**config.mk**
```make
export PLATFORM = asap7
export DESIGN_NAME = morph_frame_ctrl
export DESIGN_NICKNAME = d
export VERILOG_FILES = /design/src/rtl/morph_ctrl_pkg.sv /design/src/rtl/frame_geom_check.sv /design/src/rtl/morph_frame_ctrl.sv
export SDC_FILE = /design/constraint.sdc
export NUM_CORES = 1
export LEC_CHECK = 0
export ABC_AREA = 1
export BUFFER_PORTS_ARGS = -buffer_cell BUFx2_ASAP7_75t_R
export CORE_MARGIN = 1.2
export CORE_UTILIZATION = 35
export CORNER = BC
export DETAILED_ROUTE_END_ITERATION = 10
export PLACE_DENSITY_LB_ADDON = 0.1
export SLEW_MARGIN = 0
export SYNTH_ARGS = -nofsm -noshare
export SYNTH_HDL_FRONTEND = slang
export SYNTH_SLANG_ARGS = --single-unit
```
**constraint.sdc**
```tcl
# times in ps, capacitances in fF
create_clock -name video_clk -period 470 [get_ports video_clk]
set_input_delay 117.5 -clock video_clk [delete_from_list [all_inputs] [get_ports video_clk]]
set_output_delay 117.5 -clock video_clk [all_outputs]
set_load 10 [all_outputs]
```
**src/rtl/morph_ctrl_pkg.sv**
```systemverilog
// Shared types and helpers for the morphology pipeline frame controller.
package morph_ctrl_pkg;

  typedef enum logic [2:0] {
    MODE_BYPASS = 3'd0,
    MODE_ERODE  = 3'd1,
    MODE_DILATE = 3'd2,
    MODE_OPEN   = 3'd3,
    MODE_CLOSE  = 3'd4
  } mode_e;

  typedef enum logic [1:0] {
    StWaitSync = 2'd0,
    StBlank    = 2'd1,
    StActive   = 2'd2
  } state_e;

  typedef struct packed {
    logic ero_en;
    logic dil_en;
    logic dil_first;
  } stage_en_t;

  function automatic logic mode_valid(input logic [2:0] mode);
    return mode <= 3'd4;
  endfunction

  // Reserved codes decode to all-off; they never reach the active registers anyway.
  function automatic stage_en_t mode_decode(input logic [2:0] mode);
    stage_en_t en;
    en = '0;
    case (mode)
      MODE_ERODE:  en.ero_en = 1'b1;
      MODE_DILATE: en.dil_en = 1'b1;
      MODE_OPEN: begin
        en.ero_en = 1'b1;
        en.dil_en = 1'b1;
      end
      MODE_CLOSE: begin
        en.ero_en    = 1'b1;
        en.dil_en    = 1'b1;
        en.dil_first = 1'b1;
      end
      default: en = '0;
    endcase
    return en;
  endfunction

endpackage

```
**src/rtl/frame_geom_check.sv**
```systemverilog
// Vsync/DE edge detection plus pixel/line counting; flags frames whose geometry is off.
module frame_geom_check #(
  parameter int unsigned IMG_WIDTH  = 1280,
  parameter int unsigned IMG_HEIGHT = 720
) (
  input  logic video_clk,
  input  logic rst_n,
  input  logic vs,
  input  logic de,
  input  logic count_en,
  input  logic clear,
  input  logic check,
  output logic vs_rise,
  output logic vs_fall,
  output logic mismatch,
  output logic frame_err
);

  localparam logic [23:0] PixTotal  = 24'(IMG_WIDTH * IMG_HEIGHT);
  localparam logic [15:0] LineTotal = 16'(IMG_HEIGHT);

  logic        vs_d_q, de_d_q;
  logic [23:0] pix_cnt_q, pix_cnt_d;
  logic [15:0] line_cnt_q, line_cnt_d;
  logic        frame_err_q;
  logic        de_fall;

  assign vs_rise  = vs & ~vs_d_q;
  assign vs_fall  = ~vs & vs_d_q;
  assign de_fall  = ~de & de_d_q;
  assign mismatch = check & ((pix_cnt_q != PixTotal) | (line_cnt_q != LineTotal));
  assign frame_err = frame_err_q;

  always_comb begin
    pix_cnt_d  = pix_cnt_q;
    line_cnt_d = line_cnt_q;
    if (clear) begin
      pix_cnt_d  = '0;
      line_cnt_d = '0;
    end else if (count_en) begin
      if (de)      pix_cnt_d  = pix_cnt_q + 24'd1;
      if (de_fall) line_cnt_d = line_cnt_q + 16'd1;
    end
  end

  always_ff @(posedge video_clk or negedge rst_n) begin
    if (!rst_n) begin
      vs_d_q      <= 1'b0;
      de_d_q      <= 1'b0;
      pix_cnt_q   <= '0;
      line_cnt_q  <= '0;
      frame_err_q <= 1'b0;
    end else begin
      vs_d_q      <= vs;
      de_d_q      <= de;
      pix_cnt_q   <= pix_cnt_d;
      line_cnt_q  <= line_cnt_d;
      frame_err_q <= mismatch;
    end
  end

endmodule

```
**src/rtl/morph_frame_ctrl.sv**
```systemverilog
// Frame-synchronous config controller: shadows one request and commits it only
// while both pipeline ends are in vertical blanking; also counts and checks frames.
module morph_frame_ctrl
  import morph_ctrl_pkg::*;
#(
  parameter int unsigned IMG_WIDTH      = 1280,
  parameter int unsigned IMG_HEIGHT     = 720,
  parameter logic [7:0]  THRESH_DEFAULT = 8'd128
) (
  input  logic        video_clk,
  input  logic        rst_n,
  input  logic        in_vs,
  input  logic        in_de,
  input  logic        out_vs,
  input  logic        cfg_valid,
  output logic        cfg_ready,
  input  logic [2:0]  cfg_mode,
  input  logic [7:0]  cfg_thresh,
  output logic [2:0]  act_mode,
  output logic [7:0]  act_thresh,
  output logic        ero_en,
  output logic        dil_en,
  output logic        dil_first,
  output logic        cfg_pending,
  output logic        cfg_err,
  output logic [15:0] frame_cnt,
  output logic        frame_err,
  output logic [7:0]  err_cnt
);

  localparam stage_en_t StageEnRst = mode_decode(MODE_OPEN);

  state_e      state_q, state_d;
  logic        vs_rise, vs_fall, mismatch;
  logic        geom_clear, geom_count, geom_check, commit, accept;

  logic [2:0]  shadow_mode_q, shadow_mode_d;
  logic [7:0]  shadow_thresh_q, shadow_thresh_d;
  logic        pending_q, pending_d;
  logic        cfg_err_q, cfg_err_d;
  logic [2:0]  act_mode_q, act_mode_d;
  logic [7:0]  act_thresh_q, act_thresh_d;
  stage_en_t   stage_en_q, stage_en_d;
  logic [15:0] frame_cnt_q, frame_cnt_d;
  logic [7:0]  err_cnt_q, err_cnt_d;

  frame_geom_check #(
    .IMG_WIDTH  (IMG_WIDTH),
    .IMG_HEIGHT (IMG_HEIGHT)
  ) u_in_geom (
    .video_clk (video_clk),
    .rst_n     (rst_n),
    .vs        (in_vs),
    .de        (in_de),
    .count_en  (geom_count),
    .clear     (geom_clear),
    .check     (geom_check),
    .vs_rise   (vs_rise),
    .vs_fall   (vs_fall),
    .mismatch  (mismatch),
    .frame_err (frame_err)
  );

  always_ff @(posedge video_clk or negedge rst_n) begin
    if (!rst_n) state_q <= StWaitSync;
    else        state_q <= state_d;
  end

  always_comb begin
    state_d = state_q;
    unique case (state_q)
      StWaitSync: if (in_vs)   state_d = StBlank;
      StBlank:    if (vs_fall) state_d = StActive;
      StActive:   if (vs_rise) state_d = StBlank;
      default:                 state_d = StWaitSync;
    endcase
  end

  // in_vs must still be high: a falling vsync in the commit cycle defers the request.
  always_comb begin
    geom_clear = (state_q == StBlank) & vs_fall;
    geom_count = (state_q == StActive);
    geom_check = (state_q == StActive) & vs_rise;
    commit     = (state_q == StBlank) & in_vs & out_vs & pending_q;
  end

  assign accept = cfg_valid & ~pending_q;

  always_comb begin
    shadow_mode_d   = shadow_mode_q;
    shadow_thresh_d = shadow_thresh_q;
    pending_d       = pending_q;
    cfg_err_d       = cfg_err_q;
    act_mode_d      = act_mode_q;
    act_thresh_d    = act_thresh_q;
    stage_en_d      = stage_en_q;
    if (accept) begin
      if (mode_valid(cfg_mode)) begin
        shadow_mode_d   = cfg_mode;
        shadow_thresh_d = cfg_thresh;
        pending_d       = 1'b1;
      end else begin
        cfg_err_d = 1'b1;
      end
    end
    if (commit) begin
      act_mode_d   = shadow_mode_q;
      act_thresh_d = shadow_thresh_q;
      stage_en_d   = mode_decode(shadow_mode_q);
      pending_d    = 1'b0;
    end
  end

  always_comb begin
    frame_cnt_d = frame_cnt_q;
    err_cnt_d   = err_cnt_q;
    if (geom_check)                     frame_cnt_d = frame_cnt_q + 16'd1;
    if (mismatch && err_cnt_q != 8'hFF) err_cnt_d   = err_cnt_q + 8'd1;
  end

  always_ff @(posedge video_clk or negedge rst_n) begin
    if (!rst_n) begin
      shadow_mode_q   <= MODE_OPEN;
      shadow_thresh_q <= THRESH_DEFAULT;
      pending_q       <= 1'b0;
      cfg_err_q       <= 1'b0;
      act_mode_q      <= MODE_OPEN;
      act_thresh_q    <= THRESH_DEFAULT;
      stage_en_q      <= StageEnRst;
      frame_cnt_q     <= '0;
      err_cnt_q       <= '0;
    end else begin
      shadow_mode_q   <= shadow_mode_d;
      shadow_thresh_q <= shadow_thresh_d;
      pending_q       <= pending_d;
      cfg_err_q       <= cfg_err_d;
      act_mode_q      <= act_mode_d;
      act_thresh_q    <= act_thresh_d;
      stage_en_q      <= stage_en_d;
      frame_cnt_q     <= frame_cnt_d;
      err_cnt_q       <= err_cnt_d;
    end
  end

  assign cfg_ready   = ~pending_q;
  assign cfg_pending = pending_q;
  assign cfg_err     = cfg_err_q;
  assign act_mode    = act_mode_q;
  assign act_thresh  = act_thresh_q;
  assign ero_en      = stage_en_q.ero_en;
  assign dil_en      = stage_en_q.dil_en;
  assign dil_first   = stage_en_q.dil_first;
  assign frame_cnt   = frame_cnt_q;
  assign err_cnt     = err_cnt_q;

endmodule
```
# Yosys cells after proc, flatten, opt, wreduce, memory -nomap -nowiden

Cells that the tools add are included.

Logic and storage cells: 81
Bits of input ports: 17
Output and inout port bits: 42
Register bits after elaboration: 96

Add/sub/neg operators: 4
Mux-type cells: 16
Bitwise operators: 16
Reductions and logical operators: 15
Eq/ne operators: 12
$lt $le $gt $ge: 1

Operators by type and width:

| cell                                                     | number |
|---|---|
| two-way mux 24 bit                                       | 3 |
| two-way mux 16 bit                                       | 3 |
| adder 16 x 1 -> 16 bit (second input constant)           | 2 |
| adder 24 x 1 -> 24 bit (second input constant)           | 1 |
| inequality test 24 x 20 -> 1 bit (second input constant) | 1 |
| inequality test 16 x 10 -> 1 bit (second input constant) | 1 |
| AND 1 bit                                                | 10 |
| AND reduction 2 bit                                      | 5 |
| nonzero test 2 bit                                       | 5 |
| adder 8 x 1 -> 8 bit (second input constant)             | 1 |
| inequality test 8 bit (second input constant)            | 1 |
| equality test 3 x 2 -> 1 bit (second input constant)     | 2 |
| two-way mux 1 bit                                        | 6 |
| two-way mux 2 bit                                        | 3 |
| inequality test 2 bit (second input constant)            | 3 |
| case mux 2 bit (3 select lines)                          | 1 |
| OR reduction 3 bit                                       | 2 |
| inverter 1 bit                                           | 5 |
| equality test 3 x 1 -> 1 bit (second input constant)     | 1 |
| equality test 3 bit (second input constant)              | 1 |
| less-or-equal comparator 3 bit (second input constant)   | 1 |
| AND reduction 3 bit                                      | 1 |
| equality test 2 x 1 -> 1 bit (second input constant)     | 1 |
| equality test 2 bit (second input constant)              | 1 |
| 3 further kinds                                          | 3 |

# Depth between registers and ports, before layout

Gate-level depths: netlist of run 1.

Depth after elaboration: 6
Mapped depth: 10
Depth with buffers taken out: 9

# Hierarchy

From an unflattened synthesis of run 1, not the netlist that was laid out.

Cells, all modules: 577
Area total of the unflattened synthesis: 79.855 µm²

By module, submodules not included:

| module           | instances | cells an instance | area each (µm²) | seq. area each (µm²) |
|---|---|---|---|---|
| frame_geom_check | 1         | 304               | 41.422          | 16.300 |
| morph_frame_ctrl | 1         | 273               | 38.433          | 20.091 |

# Worst setup path after synthesis of run 1

OpenSTA, ideal clock, no wires.

Path kind: input-to-reg
Start: input port in_vs
End: register frame_cnt_q[8] (netlist: frame_cnt[8])
Path buffers: 0
Setup slack: 219.8 ps
Required time: 455.2 ps
Stages on the path: 6
Setup time: 14.8 ps
Arrival: 235.5 ps
Cells stage by stage: AND2x2 > AND2x2 > NAND2x1 > INVx1 > AND4x1 > XOR2x2

Longest elaborated chain between the ends: 2

RTL lines:

| element              | line                    | source |
|---|---|---|
| start, declared      | morph_frame_ctrl.sv:12  | `input logic in_vs,` |
| AND 1 bit            | frame_geom_check.sv:28  | `assign vs_rise = vs & ~vs_d_q;` |
| AND 1 bit            | morph_frame_ctrl.sv:83  | `geom_check = (state_q == StActive) & vs_rise;` |
| end signal, assigned | morph_frame_ctrl.sv:140 | `frame_cnt_q <= frame_cnt_d;` |
| end, declared        | morph_frame_ctrl.sv:44  | `logic [15:0] frame_cnt_q, frame_cnt_d;` |

No other way between the ends.
A chain may end at the register's enable or synchronous reset.

# Worst setup path in the final report of run 1

Start: register err_cnt_q[5] (netlist: err_cnt[5])
End: output port err_cnt[5]

RTL lines:

| element                | line                    | source |
|---|---|---|
| start, declared        | morph_frame_ctrl.sv:45  | `logic [7:0] err_cnt_q, err_cnt_d;` |
| start signal, assigned | morph_frame_ctrl.sv:141 | `err_cnt_q <= err_cnt_d;` |
| end, declared          | morph_frame_ctrl.sv:28  | `output logic [7:0] err_cnt` |

No word-level cell between the ends.

==> results.cfg, run 1 <==
[final_layout]
flow.area_growth_from_synthesis_pct = 13.94
multi_input_area_sq_um = 42.66
antenna-diode-count = 0
final_layout_size_suffix_gt1_share_pct = 20.28
layout_nets = 787
sequential_cell_area_sq_um = 36.39
filler_cell_count = 1256

[routing]
route.detailed.wl_per_inst_um = 1.855
antenna_violating_nets_remaining = 0
num_vias = 5638
routed_wirelength_mm = 1.647
viasPerCell = 6.349
drt_first_iter_violations = 93
firstDrtPassIters = 4
route.detailed.drc = 0

[sta]
finalSetupTns_ps = 0
fin_hold_viols = 0
max_freq_mhz = 3538
worst-slew-pin-transition_ps = 153.7
timing.final.setup_violations = 0
maxSlewHeadroom_pct = 51.98
slew_violations = 0
fin_crit_ps = 282.7
setup_repair_after_global_routing_missed_its_margin = no
timing.clock.skew_ps = 4.960
layout_worst_path_cycle_share_pct = 60.14

[critical_path]
worst-path-max-fanout = 4
reg2reg_to = u_in_geom.pix_cnt_q[1]
critical_path_required_ps = 353
worstReg2RegStart = state_q[1]
crit_chain = INVx1 > BUFx2
critPathLaunch = err_cnt[5]
end_kind = primary output
worst_path_max_delay_cell = DFFASRHQNx1_ASAP7_75t_R
crit_cells = 2
element_type_at_the_critical_path_start = flop
critical_path_sink = err_cnt[5]
critical-path-top-delay-family = buffers and inverters
timing.critical_path.slowest_cell_delay_ps = 57
criticalPathCategory = flop to primary output
critPathBufInv = 2
reg2reg_depth = 5
rrSetupSlack_ps = 234
arrival_ps = 165

[placed_design]
port_buffers = 58
post_dp_hpwl_mm = 1.241
globalplace.congestion = 0.5264

[global_routing]
groute.layer.m4.usage_pct = 1.153
overflow = 0
groute.layer.m3.usage_pct = 13.04
grt_busiest_layer = M2
grt_usage_pct = 6.313
m2_usage_pct = 14.82
first_global_vias = 5417
global_route_wire_length_before_repair_mm = 2.704
maximum_number_of_pins_on_one_net_before_global_route_repair = 58

[outcome]
status = completed

[floorplan]
initial_utilization_pct = 35.75
die-width_um = 18.04
io_pins = 59
die_h_um = 18.04
fp.dieArea_sq_um = 325.3
floorplan.rows = 57
design.core.area_sq_um = 239.3

[synthesis]
synthDominantCellAreaShare_pct = 42.53
synth_ff_type = DFFASRHQNx1_ASAP7_75t_R
asyncSetResetFlopFracSynth_pct = 100.0
seq_area_frac_synth_pct = 42.53
synth.top_cells.by_count = DFFASRHQNx1_ASAP7_75t_R (96), INVx1_ASAP7_75t_R (90), NAND2x1_ASAP7_75t_R (81)
synth_area_leaders = DFFASRHQNx1_ASAP7_75t_R (43%), NAND2x1_ASAP7_75t_R (8.3%), NOR2x1_ASAP7_75t_R (6.7%), AND3x1_ASAP7_75t_R (5.2%), INVx1_ASAP7_75t_R (4.6%)
synth_top_cell_by_area = DFFASRHQNx1_ASAP7_75t_R
synth.ff_latch_count = 96
synth-warning-count = 1
synthesis.area_sq_um = 85.57
syn_inst = 628
synth_area_per_cell_sq_um = 0.1363
synth.most_common_cell = DFFASRHQNx1_ASAP7_75t_R
count_of_different_cell_masters_after_synthesis = 36

[job]
max_cap_viol_count = 0

[cts]
cts.repair_timing.setup_buffer_count = 0
tritoncts = done
tritoncts.num_buffers = 9
clk_pin_slew_ps = 24
post_cts_hold_buffer_count = 0
cts_root_buf = BUFx4_ASAP7_75t_R
post_cts_resize_count = 0
clock_tree.htree_level_count = 3
clock_path_buffers = 2
tritoncts_num_sinks = 96
insertion_delay_ps = 51

[power]
pwr_density_cell_nw_per_um2 = 8940
total_power_mw = 0.8716
irDropWorstVdd_mv = 3.931
power.leakage_nw = 45.32

[hold_path]
timing.hold.worst_path_depth = 1
holdCritPathClass = flop to flop
## final cells by class
type | instances | share of cell area [%]
tie cells | 96 | 4.307
repair buffers | 60 | 4.576
clock inverters | 6 | 1.062
flip-flops and latches | 96 | 37.33
clock buffers | 9 | 0.9421
inverters | 98 | 4.621
multi-input cells | 409 | 43.76
well taps | 114 | 3.410
## where the power goes
part / switching [mW] / internal, mW
Sequential: 0.0389 / 0.302
Combinational: 0.242 / 0.113
Clock: 0.119 / 0.0570
## per-stage QoR
step | instances | utilization (%) | hold slack, ps | setup WS [ps] | cell area, sq um
floorplan | 723 | - | 41.19 | 219.8 | 89.73
global placement | 873 | 39.92 | 42.32 | 177.3 | 95.54
detailed placement | 873 | 39.92 | 42.98 | 177.4 | 95.54
CTS | 888 | 40.73 | 43.32 | 185.4 | 97.50
global route | 888 | 40.73 | 45.09 | 181.0 | 97.50
finish | 888 | 40.73 | 42.87 | 187.3 | 97.50
## how the worst min path moves through the flow
stage / to / start / slack [ps]
floorplan: frame_cnt[7] / frame_cnt[7] / 41
detailed placement: frame_cnt[7] / frame_cnt[7] / 43
finish: frame_cnt[7] / frame_cnt[7] / 43
global route: frame_cnt[7] / frame_cnt[7] / 45
CTS: frame_cnt[7] / frame_cnt[7] / 43
global placement: frame_cnt[7] / frame_cnt[7] / 42
## per-layer routing
metal  part of all wire, %  routed length [um]
M7                       0                   0
M6                       0                   0
M5                     2.4                  40
M4                     5.3                  87
M3                      51                 840
M2                      41                 679
## cells by family (layout without fill, tap and decap cells)
kind of cell           Yosys count  in the layout  share of synthesized area (%)
AO/OA/AOI/OAI                   98             98                          12.17
XOR/XNOR                        16             16                          2.999
buffers and inverters          122            173                          7.565
flip-flops                      96             96                          42.53
other                            1             96                        0.05112
AND/OR/NAND/NOR                295            295                          34.69
## sequential cells by signal (all words and copies together) (netlist names), 3 cells and up
name                  flops
act_mode                  3
act_thresh                8
err_cnt                   8
frame_cnt                16
shadow_mode_q             3
shadow_thresh_q           8
u_in_geom.line_cnt_q     16
u_in_geom.pix_cnt_q      24
## cell usage in the layout, fill, tap and decap left out, drive strengths merged
cell | netlist | final
AO32 | 2 | 2
NOR3 | 14 | 14
TIEHI | 1 | 96
XOR2 | 16 | 16
AO221 | 2 | 2
NOR2 | 72 | 72
NAND2 | 86 | 86
BUF | 24 | 69
DFFASRHQN | 96 | 96
AOI221 | 1 | 1
AND2 | 30 | 30
OA211 | 4 | 4
AO21 | 39 | 39
OR4 | 7 | 7
OR3 | 2 | 2
AOI21 | 11 | 11
INV | 98 | 102
CKINVDC | 0 | 2
OR2 | 3 | 3
AND3 | 51 | 51
OA21 | 7 | 7
AND4 | 5 | 5
OR5 | 1 | 1
AOI22 | 2 | 2
NAND3 | 24 | 24
OAI21 | 30 | 30
Power figures use the tool's default switching activity.
==> inputs of run 2 (changes only) <==
- clock period: 470 -> 240 ps (I/O delays scaled with it)
==> run 2 against run 1 <==
Flip-flop and latch count is the same. Non-clock buffer count grew 15. Worst setup slack lost 170 ps. Sequential power grew 96%. Hold slack lost 32 ps. Routed wire length grew 1.7%. Count of clock-buffer cells in the layout grew 2. Critical endpoint unchanged. Largest cell class unchanged. Largest power group unchanged.
==> results.cfg, run 2 (same netlist as run 1, synthesis figures left out) <==
[outcome]
status = completed

[critical_path]
element_type_at_the_critical_path_start = flop
worst-path-max-fanout = 4
critPathBufInv = 2
critical-path-top-delay-family = buffers and inverters
end_kind = primary output
worst_path_max_delay_cell = DFFASRHQNx1_ASAP7_75t_R
crit_chain = INVx1 > BUFx2
timing.critical_path.slowest_cell_delay_ps = 56
criticalPathCategory = flop to primary output
arrival_ps = 163
critical_path_required_ps = 180

[routing]
route.detailed.wl_per_inst_um = 1.853
detailroute.wirelength.m4_um = 95
route.detailed.drc = 0
num_vias = 5767
drt_first_iter_violations = 56
routed_wirelength_mm = 1.675
viasPerCell = 6.379
detail_route.wirelength.m2_um = 713
m3_length_um = 825
firstDrtPassIters = 3
antenna_violating_nets_remaining = 0

[sta]
timing.clock.skew_ps = 4.020
max_freq_mhz = 4475
timing.final.setup_violations = 0
slew_violations = 0
fin_crit_ps = 223.5
fin_hold_viols = 0
worst-slew-pin-transition_ps = 112.2
finalSetupTns_ps = 0
layout_worst_path_cycle_share_pct = 93.12
setup_repair_after_global_routing_missed_its_margin = no
maxSlewHeadroom_pct = 64.94
final_critical_path_setup_slack_ps = 16.52

[cts]
tritoncts = done
tritoncts_num_sinks = 96
insertion_delay_ps = 50
clock_path_buffers = 2
tritoncts.num_buffers = 9
clock_tree.htree_level_count = 3
cts_root_buf = BUFx4_ASAP7_75t_R
post_cts_hold_buffer_count = 0
cts.repair_timing.setup_buffer_count = 0
post_cts_resize_count = 0
clk_pin_slew_ps = 22

[power]
power.leakage_nw = 46.98
pwr_density_cell_nw_per_um2 = 17660
irDropWorstVdd_mv = 8.261

[placed_design]
postPlaceCellArea_sq_um = 96.85
port_buffers = 58
post-place-ws_ps = 21.74
post_dp_hpwl_mm = 1.274
globalplace.congestion = 0.5233
numPlacedInstances = 888

[floorplan]
initial_utilization_pct = 35.75
die-width_um = 18.04
floorplan.rows = 57
die_h_um = 18.04
io_pins = 59
design.core.area_sq_um = 239.3
fp.dieArea_sq_um = 325.3

[final_layout]
flow.area_growth_from_synthesis_pct = 15.49
largest-register = u_in_geom.pix_cnt_q
largest_reg_flops = 24
final_layout_size_suffix_gt1_share_pct = 21.90
layoutNonFillerInstCount = 904
layout.cells.most_common_list = DFFASRHQNx1_ASAP7_75t_R (96), TIEHIx1_ASAP7_75t_R (96), INVx1_ASAP7_75t_R (90)
filler_cell_count = 1256
antenna-diode-count = 0
post-route-cell-area_sq_um = 98.82
layout_nets = 802
layout.core_utilization_pct = 41.29

[hold_path]
holdCritPathClass = input port to flop

[global_routing]
maximum_number_of_pins_on_one_net_before_global_route_repair = 36
grt_usage_pct = 6.442
overflow = 0
global_route_wire_length_before_repair_mm = 2.739
first_global_vias = 5403

[job]
max_cap_viol_count = 0
[run 2: changes by cell type in the layout (fill, tap and decap cells not counted)]
| cell | previous run | this run |
|---|---|---|
| INVx4_ASAP7_75t_R | 4 | 1 |
| BUFx12_ASAP7_75t_R | 0 | 1 |
| BUFx8_ASAP7_75t_R | 0 | 1 |
| BUFx3_ASAP7_75t_R | 1 | 16 |
| CKINVDCx6p67_ASAP7_75t_R | 1 | 0 |
| INVx3_ASAP7_75t_R | 2 | 5 |
[run 2: layer usage]
| layer | global-route usage (%) | vias up | share of wire (%) |
|---|---|---|---|
| M1 | - | 2213 | - |
| M2 | 15.45 | 3302 | 43 |
| M3 | 13.02 | 215 | 49 |
| M4 | 1.429 | 37 | 5.7 |
| M5 | 1.542 | 0 | 2.4 |
| M6 | 0 | 0 | 0 |
| M7 | 0 | - | 0 |
[run 2: layout make-up]
cell class	instances	area (sq um)	share of cell area [%]
clock buffer	11	1.327	1.343
clock inverter	5	0.6415	0.6492
inverter	98	4.505	4.559
multi-input combinational	409	42.66	43.17
sequential	96	36.39	36.83
tap	114	3.324	3.364
tie	96	4.199	4.249
timing repair buffer	75	5.774	5.842
[run 2: path summary, 6_finish.rpt]
| check | start | endpoint | slack [ps] | cells past startpoint |
|---|---|---|---|---|
| worst max-delay path | err_cnt[5] | err_cnt[5] | 17 | 2 |
| worst min-delay path | in_vs | u_in_geom.vs_d_q | 11 | 1 |
| worst max register to register | state_q[0] | u_in_geom.pix_cnt_q[19] | 19 | 8 |
| worst min register to register | frame_cnt[7] | frame_cnt[7] | 44 | 1 |
| max in group asynchronous | rst_n | u_in_geom.pix_cnt_q[5] | 143 | 2 |
| min in group asynchronous | rst_n | act_mode[2] | 25 | 1 |
[run 2: per-stage QoR]
step           power (mW)  hold WS [ps]
5_1_grt             1.810         7.151
4_1_cts             1.762         7.641
3_5_place_dp        1.391         43.59
2_1_floorplan       1.257         34.21
6_report            1.745         11.13
3_3_place_gp        1.388         43.13
[run 2: power by group]
| group | total, mW | switching, mW | leakage, nW | internal [mW] |
|---|---|---|---|---|
| clock | 0.374 | 0.223 | 1.39 | 0.151 |
| sequential | 0.667 | 0.0765 | 10.3 | 0.591 |
| combinational | 0.704 | 0.476 | 35.3 | 0.228 |
==> inputs of run 3 (changes only) <==
- PLACE_DENSITY_LB_ADDON: 0.1 -> not set
==> run 3 against run 2 <==
Hold slack improved by 0.093 ps. Worst setup slack got worse by 3.8 ps. Critical path depth is the same. Clock skew increased by 0.63 ps. Sequential share of layout area down 0.16 points. Design area increased by 0.44%. Non-clock buffer count down 1. Routed wire length decreased by 6.1%. Die area did not move. Register-to-register slack hardly changed.
==> results.cfg, run 3 (same netlist as run 1, synthesis figures left out) <==
[outcome]
status = completed

[critical_path]
end_kind = primary output
criticalPathCategory = flop to primary output
critical_path_required_ps = 180
worst-path-max-fanout = 4
reg2reg_depth = 8
element_type_at_the_critical_path_start = flop
arrival_ps = 167

[final_layout]
final_layout_size_suffix_gt1_share_pct = 21.80
largest-register = u_in_geom.pix_cnt_q
flow.area_growth_from_synthesis_pct = 16.00
largest_reg_flops = 24
layout_nets = 801
antenna-diode-count = 0
layoutNonFillerInstCount = 903
layout.cells.most_common_list = DFFASRHQNx1_ASAP7_75t_R (96), TIEHIx1_ASAP7_75t_R (96), INVx1_ASAP7_75t_R (90)

[sta]
layout_worst_path_cycle_share_pct = 94.71
maxSlewHeadroom_pct = 65.52
timing.final.setup_violations = 0
fin_crit_ps = 227.3
fin_hold_viols = 0
timing.clock.skew_ps = 4.646
slew_violations = 0
worst-slew-pin-transition_ps = 110.3
max_freq_mhz = 4400
finalSetupTns_ps = 0
setup_repair_after_global_routing_missed_its_margin = no

[power]
irDropWorstVdd_mv = 6.196
pwr_density_cell_nw_per_um2 = 17650
power.leakage_nw = 47.04

[routing]
antenna_violating_nets_remaining = 0
detail_route.wirelength.m2_um = 658
routed_wirelength_mm = 1.572
firstDrtPassIters = 3
route.detailed.wl_per_inst_um = 1.741
detailroute.wirelength.m4_um = 101
route.detailed.drc = 0
drt_first_iter_violations = 96
m3_length_um = 774
num_vias = 5627
viasPerCell = 6.231

[cts]
clock_path_buffers = 2
post_cts_hold_buffer_count = 0
tritoncts = done
post_cts_resize_count = 0
tritoncts.num_buffers = 9
tritoncts_num_sinks = 96
cts_root_buf = BUFx4_ASAP7_75t_R
clk_pin_slew_ps = 25
cts.repair_timing.setup_buffer_count = 0
insertion_delay_ps = 52
clock_tree.htree_level_count = 3

[floorplan]
die-width_um = 18.04
fp.dieArea_sq_um = 325.3
design.core.area_sq_um = 239.3
io_pins = 59
die_h_um = 18.04
initial_utilization_pct = 35.75
floorplan.rows = 57

[placed_design]
globalplace.congestion = 0.5638
post_dp_hpwl_mm = 1.210
numPlacedInstances = 887
port_buffers = 58

[hold_path]
holdCritPathClass = input port to flop
timing.hold.worst_path_depth = 1

[global_routing]
maximum_number_of_pins_on_one_net_before_global_route_repair = 33
grt_usage_pct = 5.910
overflow = 0
first_global_vias = 5178
global_route_wire_length_before_repair_mm = 2.511

[job]
max_cap_viol_count = 0
-- run 3: cell count changes in the layout (fill, tap and decap cells not counted) --
| cell | delta |
|---|---|
| INVx3_ASAP7_75t_R | -3 |
| BUFx3_ASAP7_75t_R | -2 |
| INVx5_ASAP7_75t_R | +1 |
| CKINVDCx5p33_ASAP7_75t_R | +1 |
| BUFx8_ASAP7_75t_R | -1 |
| CKINVDCx6p67_ASAP7_75t_R | +1 |
| INVx4_ASAP7_75t_R | +1 |
| BUFx6f_ASAP7_75t_R | +1 |
-- run 3: cell type report --
class / count / area [sq um]
Clock buffer: 10 / 1.152
Clock inverter: 6 / 1.283
Fill cell: 1268 / 140.1
Inverter: 98 / 4.505
Multi-Input combinational cell: 409 / 42.66
Sequential cell: 96 / 36.39
Tap cell: 114 / 3.324
Tie cell: 96 / 4.199
Timing Repair Buffer: 74 / 5.745
-- run 3: worst paths after layout --
path / endpoint / startpoint / slack (ps)
worst max-delay path: err_cnt[5] / err_cnt[5] / 13
worst min register to register: frame_cnt[7] / frame_cnt[7] / 43
min in group asynchronous: frame_cnt[9] / rst_n / 19
worst max register to register: u_in_geom.pix_cnt_q[19] / state_q[0] / 20
worst min-delay path: u_in_geom.vs_d_q / in_vs / 11
max in group asynchronous: act_thresh[0] / rst_n / 147
-- run 3: power by group --
part           total, mW  switching, mW  internal, mW
logic              0.703          0.476         0.228
clock network      0.382          0.240         0.142
registers          0.667         0.0762         0.591
-- run 3: routing by layer --
metal / track usage, % / vias up / share of wire [%]
M7: 0 / - / 0
M2: 14.05 / 3165 / 42
M5: 1.380 / 0 / 2.4
M4: 1.765 / 41 / 6.4
M1: - / 2210 / -
M3: 11.72 / 211 / 49
M6: 0 / 0 / 0
-- run 3: critical path, cell delays in order (launching register included) --
cell and delay, ps:
DFFASRHQNx1_ASAP7_75t_R 57, INVx1_ASAP7_75t_R 25, BUFx2_ASAP7_75t_R 32
-- run 3: metrics by stage --
stage               setup WS, ps  utilization [%]  cell area, sq um  hold slack [ps]  total power, mW
detailed placement         21.97            40.45             96.83            43.10            1.389
CTS                        11.40            41.47             99.26            8.776            1.767
floorplan                  3.450                -             89.73            34.21            1.257
global route               4.626            41.47             99.26            7.678            1.812
finish                     12.70            41.47             99.26            11.22            1.752
global placement           23.56            40.45             96.83            42.74            1.386
